--- config.mk ---
export PLATFORM = ihp-sg13g2
export DESIGN_NAME = button_event
export DESIGN_NICKNAME = d
export VERILOG_FILES = /design/src/rtl/button_event_pkg.sv /design/src/rtl/button_event_clk_div_hz.sv /design/src/rtl/button_event.sv
export SDC_FILE = /design/constraint.sdc
export NUM_CORES = 1
export LEC_CHECK = 0
export ABC_AREA = 0
export BUFFER_PORTS_ARGS = -buffer_cell sg13g2_buf_2
export CORE_MARGIN = 22
export CORE_UTILIZATION = 40
export CTS_BUF_LIST = sg13g2_buf_2
export DETAILED_ROUTE_END_ITERATION = 7
export GPL_ROUTABILITY_DRIVEN = 0
export REMOVE_ABC_BUFFERS = 1
export SKIP_LAST_GASP = 1
export SYNTH_ARGS = -nofsm -noshare
export SYNTH_HDL_FRONTEND = slang
export SYNTH_SLANG_ARGS = --single-unit
--- constraint.sdc ---
create_clock -name clk -period 1.5 [get_ports clk]
set_input_delay 0.15 -clock clk [delete_from_list [all_inputs] [get_ports clk]]
set_output_delay 0.15 -clock clk [all_outputs]
set_load 0.03 [all_outputs]
--- src/rtl/button_event_pkg.sv ---
// Shared definitions for button_event: FSM state encoding, event-kind codes
// for consumers that multiplex the event pulses onto a code bus, and helpers.
package button_event_pkg;

  typedef enum logic [2:0] {
    ST_IDLE     = 3'd0,
    ST_PRESS1   = 3'd1,
    ST_GAP      = 3'd2,
    ST_LONG     = 3'd3,
    ST_WAIT_REL = 3'd4
  } state_t;

  typedef enum logic [2:0] {
    EV_NONE   = 3'd0,
    EV_SINGLE = 3'd1,
    EV_DOUBLE = 3'd2,
    EV_LONG   = 3'd3,
    EV_REPEAT = 3'd4
  } event_kind_t;

  function automatic int unsigned max3(input int unsigned a,
                                       input int unsigned b,
                                       input int unsigned c);
    int unsigned m;
    m = (a > b) ? a : b;
    return (m > c) ? m : c;
  endfunction

  // The pulses are mutually exclusive, so priority order here is irrelevant.
  function automatic event_kind_t encode_event(input logic single_press,
                                               input logic double_press,
                                               input logic long_press,
                                               input logic repeat_press);
    if (single_press) return EV_SINGLE;
    if (double_press) return EV_DOUBLE;
    if (long_press)   return EV_LONG;
    if (repeat_press) return EV_REPEAT;
    return EV_NONE;
  endfunction

endpackage

--- src/rtl/button_event_clk_div_hz.sv ---
// clk_div_hz: divides clk (CLK_HZ) down to a one-cycle dividedPulse at OUT_HZ
// while enable is high; the divider phase restarts on a synchronous rst.
module clk_div_hz #(
  parameter int unsigned CLK_HZ = 100_000_000,
  parameter int unsigned OUT_HZ = 1000
) (
  input  logic clk,
  input  logic rst,
  input  logic enable,
  output logic dividedPulse
);

  localparam int unsigned DIV      = (CLK_HZ / OUT_HZ >= 1) ? CLK_HZ / OUT_HZ : 1;
  localparam int unsigned DW       = (DIV > 1) ? $clog2(DIV) : 1;
  localparam logic [DW-1:0] DIV_LAST = DW'(DIV - 1);

  logic [DW-1:0] div_cnt;

  always_ff @(posedge clk) begin
    if (rst) begin
      div_cnt      <= '0;
      dividedPulse <= 1'b0;
    end else begin
      dividedPulse <= 1'b0;
      if (enable) begin
        if (div_cnt == DIV_LAST) begin
          div_cnt      <= '0;
          dividedPulse <= 1'b1;
        end else begin
          div_cnt <= div_cnt + 1'b1;
        end
      end
    end
  end

endmodule

--- src/rtl/button_event.sv ---
// Gesture classifier: turns a debounced button level into single/double/long
// press pulses. Define BUTTON_EVENT_REPEAT_EN to add auto-repeat while held.
module button_event
  import button_event_pkg::*;
#(
  parameter int unsigned TICK_HZ      = 1000,
  parameter int unsigned LONG_TICKS   = 800,
  parameter int unsigned DOUBLE_TICKS = 300,
  parameter int unsigned REPEAT_TICKS = 200
) (
  input  logic clk,
  input  logic rst,
  input  logic button_db,
  output logic single_press,
  output logic double_press,
  output logic long_press,
  output logic repeat_press,
  output logic long_active
);

  localparam int unsigned CNT_MAX = max3(LONG_TICKS, DOUBLE_TICKS, REPEAT_TICKS);
  localparam int unsigned CNT_W   = $clog2(CNT_MAX + 1);

  localparam logic [CNT_W-1:0] LONG_LAST   = CNT_W'(LONG_TICKS - 1);
  localparam logic [CNT_W-1:0] DOUBLE_LAST = CNT_W'(DOUBLE_TICKS - 1);
`ifdef BUTTON_EVENT_REPEAT_EN
  localparam logic [CNT_W-1:0] REPEAT_LAST = CNT_W'(REPEAT_TICKS - 1);
`endif

  logic             tick;
  state_t           state;
  logic [CNT_W-1:0] cnt;

  clk_div_hz #(
    .OUT_HZ (TICK_HZ)
  ) inst_tickDiv (
    .clk          (clk),
    .rst          (rst),
    .enable       (1'b1),
    .dividedPulse (tick)
  );

  // Level checks come before timeout checks in every state so that a button
  // change always wins over a tick arriving in the same cycle.
  always_ff @(posedge clk) begin
    if (rst) begin
      state        <= ST_WAIT_REL;
      cnt          <= '0;
      single_press <= 1'b0;
      double_press <= 1'b0;
      long_press   <= 1'b0;
      long_active  <= 1'b0;
`ifdef BUTTON_EVENT_REPEAT_EN
      repeat_press <= 1'b0;
`endif
    end else begin
      single_press <= 1'b0;
      double_press <= 1'b0;
      long_press   <= 1'b0;
`ifdef BUTTON_EVENT_REPEAT_EN
      repeat_press <= 1'b0;
`endif
      if (tick && cnt != '1) begin
        cnt <= cnt + 1'b1;
      end

      unique case (state)
        ST_IDLE: begin
          if (button_db) begin
            state <= ST_PRESS1;
            cnt   <= '0;
          end
        end

        ST_PRESS1: begin
          if (!button_db) begin
            state <= ST_GAP;
            cnt   <= '0;
          end else if (tick && cnt == LONG_LAST) begin
            state       <= ST_LONG;
            cnt         <= '0;
            long_press  <= 1'b1;
            long_active <= 1'b1;
          end
        end

        ST_GAP: begin
          if (button_db) begin
            state        <= ST_WAIT_REL;
            cnt          <= '0;
            double_press <= 1'b1;
          end else if (tick && cnt == DOUBLE_LAST) begin
            state        <= ST_IDLE;
            cnt          <= '0;
            single_press <= 1'b1;
          end
        end

        ST_LONG: begin
          if (!button_db) begin
            state       <= ST_IDLE;
            cnt         <= '0;
            long_active <= 1'b0;
          end
`ifdef BUTTON_EVENT_REPEAT_EN
          else if (tick && cnt == REPEAT_LAST) begin
            cnt          <= '0;
            repeat_press <= 1'b1;
          end
`endif
        end

        ST_WAIT_REL: begin
          if (!button_db) begin
            state <= ST_IDLE;
            cnt   <= '0;
          end
        end

        default: begin
          state       <= ST_WAIT_REL;
          cnt         <= '0;
          long_active <= 1'b0;
        end
      endcase
    end
  end

`ifndef BUTTON_EVENT_REPEAT_EN
  assign repeat_press = 1'b0;
`endif

endmodule

==> key figures <==
Status
  • Status: finished clean

Setup path
  • CP Class: reg -> reg
  • Worst setup EP type: register
  • CP dominant cell by count: nand4_1
  • R2r worst-path depth: 6
  • Crit start category: register
  • Req. time, crit path: ~1600 ps
  • Max incr delay on CP: 260 ps
  • Worst Setup SP: inst_tickDiv.div_cnt[0]
  • Critical-path top delay cell: nand4_1
  • Critical path, cell by cell: nand4_1 > nor2_2 > nand4_1 > nand2b_2 > buf_1 > nor2_1
  • Worst EP arrival: 1420 ps
  • Reg-to-reg startpoint: inst_tickDiv.div_cnt[0]
  • CP max FO: 8

Layout
  • ANT cells: 0
  • Share of cells above drive strength 1: 0.0679
  • Nets: ~270
  • Multi-input logic area: 1490 sq um
  • Layout filler cell count: 526
  • Area Overhead vs Synth: 11.0%
  • Final core utilization: 0.451
  • Reg area: 1710 sq um

CTS
  • Longest Clk Path Bufs: 2
  • Post_cts resized: 0
  • Worst skew pair latency: 250 ps
  • Post-CTS Setup Inserts: 0
  • Hold-fix buffers at CTS: 0
  • CTS root buf: buf_2
  • TritonCTS buffer count: 9
  • CTS Sinks: 35
  • Htree depth: 3
  • Clock Pin Slew Worst Setup and Hold Paths: 50 ps
  • TritonCTS clock tree: done

Yosys
  • Top cell type's share of synthesized area: 0.508
  • Post-synth top area cell: dfrbpq_1
  • Sequential share of the synthesized area: 0.508
  • Synth area leaders: dfrbpq_1 (51%), nor2_1 (7.9%), xnor2_1 (7.7%), nor3_1 (5.1%), nand2_1 (3.7%)
  • Cell Area, Synth: 3380 sq um
  • Most frequent cell after synthesis: nor2_1
  • Synth Register Bits: 35
  • Syn Area/Cell: 15.9 sq um
  • Synth Flop Type: dfrbpq_1
  • Distinct cells, synth: 28
  • Synth top cells by count: nor2_1 (37), dfrbpq_1 (35), nor3_1 (19)
  • Synthesized instance count: 213
  • Synth Warn #: 1

Min path
  • HP Start: rst
  • WHS Path Cells: 2
  • Worst hold path type: in -> reg

Place
  • Post-place setup slack: 223 ps
  • Input/output buffers: 6
  • DP HPWL: ~3.5 mm

Floorplan
  • Die height: around 140 microns
  • Core ar.: 8320 sq um
  • Std-Cell Rows: 24
  • TAP cells: 0
  • Initial Utilization: 0.406
  • DIE AREA: 18500 sq um
  • Width of the die: between 100 and 150 microns
  • IO Pins: 8

Power and ir drop
  • Clock share of power: 0.204
  • Net switching power: 0.262 mW
  • Seq pwr share: 0.762
  • Switching share of power: 0.157
  • Worst vdd ir: around 0.0027 V
  • Combinational Power Share: 0.034
  • Pwr Density: 446 nW/um^2
  • P_int: 1.41 mW
  • Pleak: between 200 and 300 nW

Timing
  • Hold Slack: about 62 ps
  • Final Skew: 10.8 ps
  • Setup Viol. Count Final: 0
  • Unrepaired setup endpoints after global routing: no
  • Final worst setup slack: about 210 ps
  • Max-fanout violation count: 0
  • Tightest Pin Transition: about 250 ps
  • Final Max Tran Viols: 0
  • Final setup TNS: 0 ps
  • Relative slew slack: 0.900
  • Fmax: 777 MHz
  • Final hold vios: 0
  • Final period util: 0.858
  • Final min period: roughly 1300 ps

Routing
  • Metal4 WL post-DR: 18 microns
  • Drc violations: 0
  • Total vias in the final route: between 1k and 1.5k
  • Metal2 WL: 2.72 mm
  • Routed len/inst: 17.7 microns
  • Routed WL: 4.69 mm
  • WL Metal3: 1.95 mm
  • Via density per instance: 5.23
  • Final ANT Viol Nets: 0
  • Iter 0 DRT Violations: 34
  • First-pass detailed-route iteration total: 4

Global route
  • First-pass GRT wire length: around 8.0 mm
  • Largest net degree at the start of global routing: 9
  • Metal4 Use GR: 0
  • Initial antenna violation count: 0
  • Grt ovf: 0
  • Vias in the first global route: 1410
  • GR Layer Usage Metal3: 0.0625
  • GRT Max-Usage Layer: Metal2
  • Metal2 Use GR: 0.103
  • GR Util All Layers: 0.0401

Job
  • Max_cap viols: 0
-- stage by stage --
step	power (mW)	cell area [sq um]	instances
final	1.67	3750	265
after global routing	1.73	3750	265
after CTS	1.69	3750	265
after detailed placement	1.35	3640	251
after global placement	1.35	3640	251
after floorplan	1.33	3540	239
-- placed cells by master (no fill, tap or decap), drive strengths merged, types with 3 or more instances in the layout --
master,netlist,routed
nor2,38,38
dfrbpq,35,35
tiehi,1,35
buf,8,21
inv,14,19
nor3,19,19
xnor2,18,18
nand2,17,17
nand3,10,10
o21ai,9,9
nor4,9,9
nand4,8,8
a21oi,7,7
nand2b,6,6
xor2,5,5
or2,3,3
-- final timing paths --
path	end	slack (ps)
hold / removal	inst_tickDiv.div_cnt[0]	60
setup reg to reg	inst_tickDiv.div_cnt[11]	210
setup / recovery	inst_tickDiv.div_cnt[11]	210
hold reg to reg	inst_tickDiv.div_cnt[0]	320
-- power by group through the flow --
stage	combinational (mW)	sequential, mW	clock [mW]
3_5_place_dp	0.0554	1.29	0
2_1_floorplan	0.0387	1.29	0
6_report	0.0567	1.27	0.342
5_1_grt	0.0661	1.27	0.399
4_1_cts	0.0556	1.27	0.359
3_3_place_gp	0.0553	1.29	0
-- worst max-delay path: cells and delay by family (launching register included) --
| family | cells | cell delay (ps) |
|---|---|---|
| simple gates | 5 | 760 |
| flops | 1 | 230 |
| buf+inv | 1 | 180 |
-- flip-flops by register name (all words and copies together) (netlist names) --
signal and count:
inst_tickDiv.div_cnt 17, single_press 1, state 3, cnt 10, double_press 1, long_press 1, long_active 1, inst_tickDiv.dividedPulse 1
-- cell families after synthesis --
family | after synthesis | share of synthesized area
XOR/XNOR | 23 | 0.0988
other | 2 | 0.00430
AND/OR/NAND/NOR | 113 | 0.292
flip-flops | 35 | 0.508
buffers and inverters | 22 | 0.0473
AO/OA/AOI/OAI | 18 | 0.0499
-- metal layers --
metal | part of all wire | vias to the layer above
Metal1 | - | 804
Metal2 | 0.58 | 573
Metal3 | 0.42 | 10
Metal4 | 0.0038 | 0
Metal5 | 0 | -
-- cell type report --
type                    instances  area share
inverters                      14      0.0203
clock inverters                 5     0.00726
clock buffers                   9      0.0218
tie cells                      36      0.0697
flip-flops and latches         35       0.457
multi-input cells             154       0.397
repair buffers                 12      0.0261
Note: power is estimated with default switching activity, not from simulation.
